--- src/rtl/bin_search_ctrl.sv ---
// Per-bin SAT search sequencer: load -> propagate -> decide -> analyze -> backtrack -> update.
// Define BIN_SEARCH_CTRL_STATS_EN to add saturating decision/conflict counters.
module bin_search_ctrl #(
   parameter int NUM_VARS          = 8,
   parameter int NUM_CLAUSES_A_BIN = 24,
   parameter int WIDTH_LVL         = 16,
   parameter int STABLE_CYCLES     = 2,
   parameter int ANALYZE_CYCLES    = 2
) (
   input  logic                 clk,
   input  logic                 rst,
   input  logic                 start_i,
   input  logic [WIDTH_LVL-1:0] base_lvl_i,
   input  logic [NUM_VARS-1:0]  imply_vec_i,
   input  logic [NUM_VARS-1:0]  free_vec_i,
   input  logic                 conflict_i,
   input  logic [WIDTH_LVL-1:0] max_lvl_i,
   output logic                 apply_load_o,
   output logic                 apply_update_o,
   output logic [4:0]           clause_idx_o,
   output logic [NUM_VARS-1:0]  vars_decided_o,
   output logic [WIDTH_LVL-1:0] decide_level_o,
   output logic                 apply_analyze_o,
   output logic                 apply_backtrack_o,
   output logic [WIDTH_LVL-1:0] bkt_lvl_o,
   output logic                 busy_o,
   output logic                 done_o,
`ifdef BIN_SEARCH_CTRL_STATS_EN
   output logic [15:0]          decision_cnt_o,
   output logic [15:0]          conflict_cnt_o,
`endif
   output logic [1:0]           result_o
);

   localparam int SCW = (STABLE_CYCLES > 1) ? $clog2(STABLE_CYCLES) : 1;
   localparam int ACW = (ANALYZE_CYCLES > 1) ? $clog2(ANALYZE_CYCLES) : 1;
   localparam logic [4:0]     IDX_LAST     = 5'(NUM_CLAUSES_A_BIN - 1);
   localparam logic [SCW-1:0] STABLE_LAST  = SCW'(STABLE_CYCLES - 1);
   localparam logic [ACW-1:0] ANALYZE_LAST = ACW'(ANALYZE_CYCLES - 1);

   localparam logic [1:0] RES_SAT     = 2'b01;
   localparam logic [1:0] RES_UNSAT   = 2'b10;
   localparam logic [1:0] RES_BKT_OUT = 2'b11;

   typedef enum logic [2:0] {
      S_IDLE,
      S_LOAD,
      S_IMPLY,
      S_DECIDE,
      S_ANALYZE,
      S_BACKTRACK,
      S_UPDATE,
      S_DONE
   } state_e;

   state_e               state_q;
   logic [4:0]           clause_idx_q;
   logic [SCW-1:0]       stable_cnt_q;
   logic [ACW-1:0]       analyze_cnt_q;
   logic [NUM_VARS-1:0]  imply_prev_q;
   logic [WIDTH_LVL-1:0] base_q;
   logic [WIDTH_LVL-1:0] decide_level_q;
   logic [WIDTH_LVL-1:0] bkt_lvl_q;
   logic [NUM_VARS-1:0]  vars_decided_q;
   logic [1:0]           result_q;
   logic                 load_q;
   logic                 update_q;
   logic                 analyze_q;
   logic                 backtrack_q;
   logic                 busy_q;
   logic                 done_q;

   logic                 imply_equal;
   logic                 settled;
   logic [SCW-1:0]       stable_cnt_d;
   logic [WIDTH_LVL-1:0] decide_level_d;
   logic [NUM_VARS-1:0]  decide_onehot_d;

   assign imply_equal     = (imply_vec_i == imply_prev_q);
   assign settled         = imply_equal && (stable_cnt_q == STABLE_LAST);
   assign stable_cnt_d    = imply_equal ? stable_cnt_q + SCW'(1) : '0;
   // Level saturates at all-ones so a deep search can never wrap to level 0.
   assign decide_level_d  = (&decide_level_q) ? decide_level_q : decide_level_q + WIDTH_LVL'(1);
   assign decide_onehot_d = free_vec_i & (~free_vec_i + NUM_VARS'(1));

`ifdef BIN_SEARCH_CTRL_STATS_EN
   logic [15:0] decision_cnt_q;
   logic [15:0] conflict_cnt_q;

   always_ff @(posedge clk) begin
      if (!rst) begin
         decision_cnt_q <= '0;
         conflict_cnt_q <= '0;
      end else if (state_q == S_IDLE && start_i) begin
         decision_cnt_q <= '0;
         conflict_cnt_q <= '0;
      end else if (state_q == S_IMPLY) begin
         if (conflict_i) begin
            conflict_cnt_q <= conflict_cnt_q + 16'(conflict_cnt_q != 16'hFFFF);
         end else if (settled && free_vec_i != '0) begin
            decision_cnt_q <= decision_cnt_q + 16'(decision_cnt_q != 16'hFFFF);
         end
      end
   end

   assign decision_cnt_o = decision_cnt_q;
   assign conflict_cnt_o = conflict_cnt_q;
`endif

   // NOTE: sequential state uses non-blocking (<=) only, so every register
   // samples the pre-edge values regardless of statement order.
   always_ff @(posedge clk) begin
      // NOTE: reset is synchronous: it is a plain branch inside the clocked block,
      // not in the sensitivity list.
      if (!rst) begin
         state_q        <= S_IDLE;
         clause_idx_q   <= '0;
         stable_cnt_q   <= '0;
         analyze_cnt_q  <= '0;
         imply_prev_q   <= '0;
         base_q         <= '0;
         decide_level_q <= '0;
         bkt_lvl_q      <= '0;
         vars_decided_q <= '0;
         result_q       <= '0;
         load_q         <= 1'b0;
         update_q       <= 1'b0;
         analyze_q      <= 1'b0;
         backtrack_q    <= 1'b0;
         busy_q         <= 1'b0;
         done_q         <= 1'b0;
      end else begin
         imply_prev_q <= imply_vec_i;
         done_q       <= 1'b0;
         case (state_q)
            S_IDLE: begin
               if (start_i) begin
                  state_q        <= S_LOAD;
                  busy_q         <= 1'b1;
                  load_q         <= 1'b1;
                  clause_idx_q   <= '0;
                  base_q         <= base_lvl_i;
                  decide_level_q <= base_lvl_i;
               end
            end

            S_LOAD: begin
               if (clause_idx_q == IDX_LAST) begin
                  state_q      <= S_IMPLY;
                  load_q       <= 1'b0;
                  clause_idx_q <= '0;
                  stable_cnt_q <= '0;
               end else begin
                  clause_idx_q <= clause_idx_q + 5'd1;
               end
            end

            S_IMPLY: begin
               if (conflict_i) begin
                  state_q       <= S_ANALYZE;
                  analyze_q     <= 1'b1;
                  analyze_cnt_q <= '0;
               end else if (settled) begin
                  stable_cnt_q <= '0;
                  if (free_vec_i == '0) begin
                     state_q      <= S_UPDATE;
                     update_q     <= 1'b1;
                     clause_idx_q <= '0;
                  end else begin
                     state_q        <= S_DECIDE;
                     vars_decided_q <= decide_onehot_d;
                     decide_level_q <= decide_level_d;
                  end
               end else begin
                  stable_cnt_q <= stable_cnt_d;
               end
            end

            S_DECIDE: begin
               state_q        <= S_IMPLY;
               vars_decided_q <= '0;
               stable_cnt_q   <= '0;
            end

            S_ANALYZE: begin
               if (analyze_cnt_q == ANALYZE_LAST) begin
                  analyze_q     <= 1'b0;
                  analyze_cnt_q <= '0;
                  if (decide_level_q == '0) begin
                     state_q  <= S_DONE;
                     result_q <= RES_UNSAT;
                     done_q   <= 1'b1;
                  end else begin
                     bkt_lvl_q <= max_lvl_i;
                     // A target below the entry level belongs to an earlier bin.
                     if (max_lvl_i < base_q) begin
                        state_q  <= S_DONE;
                        result_q <= RES_BKT_OUT;
                        done_q   <= 1'b1;
                     end else begin
                        state_q     <= S_BACKTRACK;
                        backtrack_q <= 1'b1;
                     end
                  end
               end else begin
                  analyze_cnt_q <= analyze_cnt_q + ACW'(1);
               end
            end

            S_BACKTRACK: begin
               state_q        <= S_IMPLY;
               backtrack_q    <= 1'b0;
               decide_level_q <= bkt_lvl_q;
               stable_cnt_q   <= '0;
            end

            S_UPDATE: begin
               if (clause_idx_q == IDX_LAST) begin
                  state_q      <= S_DONE;
                  update_q     <= 1'b0;
                  clause_idx_q <= '0;
                  result_q     <= RES_SAT;
                  done_q       <= 1'b1;
               end else begin
                  clause_idx_q <= clause_idx_q + 5'd1;
               end
            end

            S_DONE: begin
               state_q <= S_IDLE;
               busy_q  <= 1'b0;
            end

            default: begin
               state_q <= S_IDLE;
               busy_q  <= 1'b0;
            end
         endcase
      end
   end

   assign apply_load_o      = load_q;
   assign apply_update_o    = update_q;
   assign clause_idx_o      = clause_idx_q;
   assign vars_decided_o    = vars_decided_q;
   assign decide_level_o    = decide_level_q;
   assign apply_analyze_o   = analyze_q;
   assign apply_backtrack_o = backtrack_q;
   assign bkt_lvl_o         = bkt_lvl_q;
   assign busy_o            = busy_q;
   assign done_o            = done_q;
   assign result_o          = result_q;

   strobe_mutex_a: assert property (@(posedge clk) disable iff (!rst)
      $onehot0({load_q, update_q, analyze_q, backtrack_q, |vars_decided_q}));

endmodule

--- config.mk ---
export PLATFORM = asap7
export DESIGN_NAME = bin_search_ctrl
export DESIGN_NICKNAME = d
export VERILOG_FILES = /design/src/rtl/bin_search_ctrl.sv
export SDC_FILE = /design/constraint.sdc
export NUM_CORES = 1
export LEC_CHECK = 0
export ABC_CLOCK_PERIOD_IN_PS = 420
export BUFFER_PORTS_ARGS = -buffer_cell BUFx2_ASAP7_75t_R
export CAP_MARGIN = 20
export CORE_ASPECT_RATIO = 2
export CORE_MARGIN = 3
export CORE_UTILIZATION = 31
export CORNER = TC
export CTS_CLUSTER_DIAMETER = 25
export DETAILED_ROUTE_END_ITERATION = 8
export SYNTH_ARGS = -nofsm -noshare
export SYNTH_HDL_FRONTEND = slang
export SYNTH_SLANG_ARGS = --single-unit
--- constraint.sdc ---
# times in ps, capacitances in fF
create_clock -name clk -period 420 [get_ports clk]
set_input_delay 42 -clock clk [delete_from_list [all_inputs] [get_ports clk]]
set_output_delay 42 -clock clk [all_outputs]
set_load 2 [all_outputs]
==> results of run 1 <==
==> final timing paths <==
kind / start / endpoint / slack [ps] / cells past startpoint
min reg2reg: apply_load_o$_SDFFE_PN0P_ / apply_load_o$_SDFFE_PN0P_ / 66 / 3
min: base_lvl_i[11] / base_q[11]$_SDFFE_PN0P_ / 6 / 2
max reg2reg: decide_level_o[4]$_SDFFE_PN0P_ / decide_level_o[9]$_SDFFE_PN0P_ / 52 / 6
max: decide_level_o[4]$_SDFFE_PN0P_ / decide_level_o[9]$_SDFFE_PN0P_ / 52 / 6
==> stage by stage <==
| step | util (%) | instance area (um^2) | worst slack [ps] | hold slack (ps) |
|---|---|---|---|---|
| final | 37.7 | 80.7 | 52.5 | 5.72 |
| after floorplan | - | 67.7 | 80.4 | 48.0 |
| after global routing | 37.7 | 80.7 | 48.2 | 0.264 |
| after detailed placement | 36.4 | 77.8 | 64.0 | 67.0 |
| after global placement | 36.4 | 77.8 | 68.5 | 67.3 |
| after CTS | 37.7 | 80.7 | 60.0 | 3.01 |
==> kinds of logic after synthesis <==
group	Yosys count	share of synthesized area, %
buf+inv	103	8.66
compound gates	151	26.7
flops	82	35.3
simple gates	180	25.1
fa+ha+maj	1	0.194
xor+xnor	17	4.03
==> power by group <==
part           switching [W]  internal [W]  total, W
combinational       0.000103     0.0000979  0.000201
sequential         0.0000236      0.000262  0.000285
clock              0.0000825      0.000104  0.000186
total               0.000209      0.000464  0.000672
==> final cells by class <==
class / count / area, um^2
Clock inverter: 1 / 0.102
Multi-Input combinational cell: 349 / 37.9
Fill cell: 1065 / 133
Timing Repair Buffer: 121 / 9.01
Clock buffer: 14 / 2.19
Inverter: 70 / 3.09
Tap cell: 152 / 4.43
Sequential cell: 82 / 23.9
==> critical path: stages (launching register included) <==
cell	delay [ps]
DFFHQNx1	68
OR5x1	60
OR3x2	47
NOR2x2	19
AND5x2	72
NOR2x2	42
AO32x2	49
==> per-layer routing <==
metal  global-route usage (%)  wire length [um]
M6                          0                 0
M7                          0                 0
M5                       2.10                85
M4                       2.50               239
M2                       10.2               684
M3                       10.9               973
==> what timing repair did <==
action	in CTS	in global routing
hold buffers	8	0
gates resized for setup	0	0
hold endpoints to repair	8	0
==> flip-flops by register name, summed over array words and instances (netlist names) <==
signal,count
base_q,16
bkt_lvl_o,16
decide_level_o,16
imply_prev_q,8
vars_decided_o,8
clause_idx_o,5
state_q,3
result_o,2
analyze_cnt_q,1
apply_analyze_o,1
apply_backtrack_o,1
apply_load_o,1
apply_update_o,1
busy_o,1
done_o,1
stable_cnt_q,1
==> cells in the mapped netlist (all sizes together), types with 2 or more instances <==
cell     n  area share [%]
AOI22    2            0.43
AO32     7             1.2
BUF     33             4.1
OR3     24             3.1
AO21    25             3.2
OA22     2            0.43
OA222    2            0.52
AO211    3             1.0
AND2    26             3.4
XOR2     3            0.71
AOI21    6             1.0
OA211   53             9.1
OAI21   17             2.9
OR4     13             2.1
NOR3     2            0.47
AND4    15             2.3
NAND2   45             5.8
OA31     2            0.65
INV     70             4.6
DFFHQN  82              35
AO22    15             2.9
AO221    3            0.65
AND3    24             3.1
XNOR2   14             3.3
OR5      2            0.34
NOR2    13             1.9
OA21    10             1.5
AND5     5             1.1
OR2     11             1.5
==> impl_metrics.json, run 1 <==
{
  "status": "complete, no violations",
  "fmax_mhz": 2720,
  "ys.flop_type": "DFFHQNx1",
  "clkLatencyLatePin_ps": 66,
  "grt_pass1_wl_um": 2910,
  "hp-class": "in -> reg",
  "stdcell_count": 789,
  "cts_sinks": 82,
  "start_util_pct": 31.7,
  "cts_setup_buffers": 0,
  "pwr_density_cell_mw_per_mm2": 8340,
  "synth.avg_cell_area_um2": 0.127,
  "grt_setup_unrepaired": "false",
  "netlist_instances": 534,
  "finClkSkew_ps": 4.39,
  "synth-seq-area-share_pct": 35.3,
  "synthesis.area_um2": 67.7,
  "total_power_w": 0.000672,
  "crit_fanout": 17,
  "path_clk_slew_ps": 27,
  "layout_common_cells": "BUFx2 (113), DFFHQNx1 (82), INVx1 (68), OA211x2 (53), NAND2x1 (45)",
  "async_flop_share_pct": 0,
  "dp.cells": 766,
  "ys_ff_latch": 82,
  "htree_levels": 3,
  "ant_nets": 0,
  "startpoint_type": "flop",
  "relSlewSlack_pct": 33.6,
  "finalHoldViolCount": 0,
  "ir_drop_v": 0.00262,
  "cp.required_ps": 481,
  "syn-num-nets": 586,
  "rows": 76,
  "fp.coreArea_um2": 214,
  "portBuffers": 104,
  "synth_warnings": 1,
  "setup_violations": 0,
  "syn_to_final_growth_pct": 19.1,
  "vias": 5437,
  "cap_violations": 0,
  "grt_pass1_vias": 5107,
  "ys_types": 45,
  "grt_max_degree": 66,
  "crit_path_end_kind": "flop",
  "drive_above_1_share_pct": 44.0,
  "routed_wl_um": 1980,
  "via_per_inst": 6.89,
  "die_y_um": 26.9,
  "tritoncts": "built",
  "dpl.hpwl_um": 1580,
  "wl_per_cell_um": 2.51,
  "worst_pin_slew_ps": 212,
  "post-route-min-period_ps": 368,
  "place_congestion": 0.583,
  "clk_path_buf_depth": 2,
  "path_class": "reg -> reg",
  "numCtsBuffers": 9,
  "tns_ps": 0,
  "nNetsFinal": 685,
  "p_leak_nw": 70.1,
  "die_area_um2": 443,
  "die_w_um": 16.5,
  "cp.arrival_ps": 428,
  "num_antenna_cells": 0,
  "grt-ovfl-total": 0,
  "slew_violations": 0,
  "first_iter_violations": 159,
  "drc": 0,
  "cts_root_buffer": "BUFx4",
  "drt_pass1_iterations": 4,
  "finalCritPeriodShare_pct": 87.5,
  "layout_commonest_cell": "BUFx2",
  "io_pins": 105,
  "grt_usage_pct": 5.28
}
No activity file was read; power rests on OpenSTA's default activity.
==> run 2, diff against run 1 <==
- CORE_UTILIZATION: 31 -> 56
- PLACE_DENSITY: not set -> 0.82
==> run 2 against run 1 <==
Power increased by 2.7%; combinational power about the same; via count fell by 1.0%; critical path depth stayed put.
==> impl_metrics.json, run 2 (synthesis results as in run 1) <==
{
  "clock_power_share_pct": 29.9,
  "dpl.hpwl_um": 1440,
  "num_antenna_cells": 0,
  "tritoncts": "built",
  "utilization_pct": 68.5,
  "hold_buffers": 8,
  "m2_length_um": 509,
  "place_congestion": 0.553,
  "crit_fanout": 17,
  "cts_sinks": 82,
  "grt-ovfl-total": 0,
  "startpoint_type": "flop",
  "grt_pass1_vias": 5262,
  "m4_length_um": 204,
  "routed_wl_um": 1790,
  "stdcell_area_um2": 80.0,
  "io_pins": 105,
  "start_util_pct": 58.0,
  "worst_pin_slew_ps": 143,
  "p_leak_nw": 70.3,
  "drc": 0,
  "status": "complete, no violations",
  "ant_nets": 0,
  "slew_violations": 0,
  "setup_violations": 0,
  "dp.cells": 726,
  "first_iter_violations": 150,
  "cap_violations": 0,
  "grt_max_degree": 40,
  "grt_pass1_wl_um": 2710,
  "cts_resized": 0,
  "grt_setup_unrepaired": "false",
  "hp-class": "in -> reg",
  "htree_levels": 3,
  "pwr_density_cell_mw_per_mm2": 8640,
  "drt_pass1_iterations": 5,
  "n_fill_cell": 635,
  "tns_ps": 0,
  "rows": 56,
  "p_sw_share_pct": 31.3,
  "cts_setup_buffers": 0,
  "clkLatencyLatePin_ps": 67,
  "fmax_mhz": 2770,
  "m3_length_um": 969,
  "finalHoldViolCount": 0,
  "stdcell_count": 750,
  "numCtsBuffers": 9,
  "layout_common_cells": "BUFx2 (112), DFFHQNx1 (82), INVx1 (68), OA211x2 (53), NAND2x1 (45)",
  "die_w_um": 13.8,
  "power_frac_seq_pct": 41.4,
  "path_class": "reg -> reg",
  "crit_path_end_kind": "flop",
  "clk_path_buf_depth": 2,
  "ff_latch_area_um2": 23.9,
  "layout_commonest_cell": "BUFx2",
  "relSlewSlack_pct": 55.4,
  "syn_to_final_growth_pct": 18.1,
  "cts_root_buffer": "BUFx4",
  "fp.coreArea_um2": 117,
  "comb_power_share_pct": 28.7,
  "grt_usage_pct": 7.10,
  "multi_input_area_um2": 37.9,
  "wl_per_cell_um": 2.39,
  "switching_power_w": 0.000217,
  "path_clk_slew_ps": 30,
  "p_int_w": 0.000474,
  "ir_drop_v": 0.00232,
  "die_y_um": 21.6,
  "drive_above_1_share_pct": 44.0,
  "finalCritPeriodShare_pct": 85.9,
  "vias": 5381,
  "via_per_inst": 7.17,
  "fin_hold_ws_ps": 4.73,
  "finClkSkew_ps": 5.28,
  "die_area_um2": 297,
  "nNetsFinal": 685,
  "detailed_place.area_um2": 76.6,
  "portBuffers": 104,
  "cp.arrival_ps": 424,
  "cp.required_ps": 483,
  "post-route-min-period_ps": 361
}
==> run 2: per-layer routing <==
layer / global-route usage (%) / part of all wire (%) / vias to the layer above
M1: - / - / 2089
M2: 10.8 / 28 / 2892
M3: 16.5 / 54 / 318
M4: 3.85 / 11 / 82
M5: 3.26 / 6.1 / 0
M6: 0 / 0 / 0
M7: 0 / 0 / -
==> run 2: path summary, 6_finish.rpt <==
kind                                  start  cells after the start                              to  slack (ps)
min reg2reg       apply_load_o$_SDFFE_PN0P_                      3       apply_load_o$_SDFFE_PN0P_          64
min                           base_lvl_i[1]                      2          base_q[1]$_SDFFE_PN0P_           5
max          decide_level_o[4]$_SDFFE_PN0P_                      6  decide_level_o[9]$_SDFFE_PN0P_          59
max reg2reg  decide_level_o[4]$_SDFFE_PN0P_                      6  decide_level_o[9]$_SDFFE_PN0P_          59
==> run 2: power by group through the flow <==
stage	logic, W	clock network (W)	registers [W]
finish	0.000198	0.000207	0.000286
CTS	0.000198	0.000206	0.000286
global placement	0.000194	0	0.000295
floorplan	0.000162	0	0.000291
global route	0.000207	0.000214	0.000287
detailed placement	0.000196	0	0.000296
==> run 2: final cells by class <==
type	instances	share of cell area [%]
multi-input cells	349	47.4
flip-flops and latches	82	29.9
repair buffers	121	11.2
well taps	112	4.08
inverters	70	3.87
clock buffers	12	2.79
clock inverters	4	0.729
==> run 2: metrics by stage <==
step	setup WS (ps)	total power (W)
2_1_floorplan	80.4	0.000453
3_3_place_gp	72.9	0.000489
3_5_place_dp	69.2	0.000492
4_1_cts	63.9	0.000690
5_1_grt	51.0	0.000708
6_report	59.1	0.000691
==> run 2: worst max-delay path, cell delays in order, from the launching register on <==
cell and delay [ps]:
DFFHQNx1 69, OR5x1 58, OR3x2 45, NOR2x2 19, AND5x2 73, NOR2x2 40
AO32x2 49
==> run 3, diff against run 2 <==
- RECOVER_POWER: not set -> 25
==> run 3 against run 2 <==
Sequential share of layout area about the same; sequential power about the same; cell count did not move; via count is 1.2% lower; first-iteration DRC count decreased by 13%; worst hold slack better by 0.49 ps; clock power is essentially flat; critical endpoint unchanged; highest routed layer unchanged.
==> impl_metrics.json, run 3 (synthesis results as in run 1) <==
{
  "pwr_density_cell_mw_per_mm2": 8640,
  "relSlewSlack_pct": 56.0,
  "cp.arrival_ps": 425,
  "die_area_um2": 297,
  "stdcell_area_um2": 80.0,
  "detailed_place.area_um2": 76.6,
  "r2r_setup_slack_ps": 58,
  "cts_sinks": 82,
  "stdcell_count": 750,
  "comb_power_share_pct": 28.7,
  "rows": 56,
  "dpl.hpwl_um": 1440,
  "grt-ovfl-total": 0,
  "cts_resized": 0,
  "whs_endpoint": "base_q[1]$_SDFFE_PN0P_",
  "whs_path_depth": 2,
  "cts_root_buffer": "BUFx4",
  "post-route-min-period_ps": 362,
  "finClkSkew_ps": 5.18,
  "fmax_mhz": 2760,
  "first_iter_violations": 130,
  "drc": 0,
  "io_pins": 105,
  "drt_pass1_iterations": 4,
  "ir_drop_v": 0.00233,
  "slew_violations": 0,
  "grt_pass1_wl_um": 2710,
  "dp.cells": 726,
  "via_per_inst": 7.09,
  "status": "complete, no violations",
  "portBuffers": 104,
  "finalHoldViolCount": 0,
  "routed_wl_um": 1790,
  "fp.coreArea_um2": 117,
  "reg2reg_depth": 6,
  "path_clk_slew_ps": 30,
  "crit_path_end_kind": "flop",
  "clk_path_buf_depth": 2,
  "grt_setup_unrepaired": "false",
  "grt_pass1_vias": 5262,
  "ant_nets": 0,
  "cts_setup_buffers": 0,
  "start_util_pct": 58.0,
  "die_w_um": 13.8,
  "htree_levels": 3,
  "tns_ps": 0,
  "syn_to_final_growth_pct": 18.1,
  "wl_per_cell_um": 2.39,
  "worst_pin_slew_ps": 141,
  "power_frac_seq_pct": 41.4,
  "grt_max_degree": 40,
  "drive_above_1_share_pct": 44.0,
  "finalCritPeriodShare_pct": 86.2,
  "grt_usage_pct": 7.10,
  "layout_common_cells": "BUFx2 (113), DFFHQNx1 (82), INVx1 (68), OA211x2 (53), NAND2x1 (45)",
  "path_class": "reg -> reg",
  "vias": 5316,
  "setup_violations": 0,
  "worstHoldStart": "base_lvl_i[1]",
  "crit_fanout": 17,
  "clock_power_share_pct": 29.9,
  "tritoncts": "built",
  "r2r-start": "decide_level_o[4]$_SDFFE_PN0P_",
  "layout_commonest_cell": "BUFx2",
  "die_y_um": 21.6,
  "startpoint_type": "flop",
  "r2r_end": "decide_level_o[9]$_SDFFE_PN0P_",
  "p_int_w": 0.000474,
  "place_congestion": 0.553,
  "hold_buffers": 8,
  "hp-class": "in -> reg",
  "cap_violations": 0,
  "switching_power_w": 0.000216,
  "clkLatencyLatePin_ps": 67,
  "total_power_w": 0.000691,
  "numCtsBuffers": 9,
  "p_leak_nw": 70.3,
  "p_sw_share_pct": 31.3,
  "cp.required_ps": 483,
  "num_antenna_cells": 0,
  "nNetsFinal": 685,
  "fin_hold_ws_ps": 5.22
}
## run 3: cell count changes in the layout (fill, tap and decap cells not counted)
| cell | change |
|---|---|
| BUFx3 | -1 |
| BUFx2 | +1 |
## run 3: critical path: stages (launching register included)
cell	delay, ps
DFFHQNx1	69
OR5x1	58
OR3x2	46
NOR2x2	19
AND5x2	73
NOR2x2	40
AO32x2	49
## run 3: cell type report
cell class | count | area [um^2]
well taps | 112 | 3.27
inverters | 70 | 3.09
clock inverters | 4 | 0.583
clock buffers | 12 | 2.23
fillers | 636 | 36.8
repair buffers | 121 | 8.94
flip-flops and latches | 82 | 23.9
multi-input cells | 349 | 37.9
## run 3: metrics by stage
| stage | worst slack, ps | util, % |
|---|---|---|
| floorplan | 80.4 | - |
| global placement | 72.9 | 65.6 |
| detailed placement | 69.2 | 65.6 |
| CTS | 63.9 | 68.5 |
| global route | 51.0 | 68.5 |
| finish | 57.9 | 68.5 |
## run 3: per-layer routing
| layer | vias to the layer above | global-route usage [%] | wire length (um) |
|---|---|---|---|
| M1 | 2089 | - | - |
| M2 | 2845 | 10.8 | 511 |
| M3 | 306 | 16.5 | 966 |
| M4 | 76 | 3.85 | 202 |
| M5 | 0 | 3.26 | 112 |
| M6 | 0 | 0 | 0 |
| M7 | - | 0 | 0 |
## run 3: how the worst max path moves through the flow
stage | from | to | slack [ps]
final | decide_level_o[4]$_SDFFE_PN0P_ | decide_level_o[9]$_SDFFE_PN0P_ | 58
after global routing | decide_level_o[4]$_SDFFE_PN0P_ | decide_level_o[9]$_SDFFE_PN0P_ | 51
after CTS | decide_level_o[4]$_SDFFE_PN0P_ | decide_level_o[9]$_SDFFE_PN0P_ | 64
after detailed placement | imply_vec_i[5] | decide_level_o[6]$_SDFFE_PN0P_ | 69
after global placement | imply_vec_i[5] | decide_level_o[3]$_SDFFE_PN0P_ | 73
after floorplan | decide_level_o[4]$_SDFFE_PN0P_ | decide_level_o[12]$_SDFFE_PN0P_ | 80
## run 3: power groups by stage
| stage | Combinational, W | Clock [W] | Sequential, W |
|---|---|---|---|
| floorplan | 0.000162 | 0 | 0.000291 |
| global route | 0.000207 | 0.000214 | 0.000287 |
| global placement | 0.000194 | 0 | 0.000295 |
| finish | 0.000198 | 0.000207 | 0.000286 |
| detailed placement | 0.000196 | 0 | 0.000296 |
| CTS | 0.000198 | 0.000206 | 0.000286 |
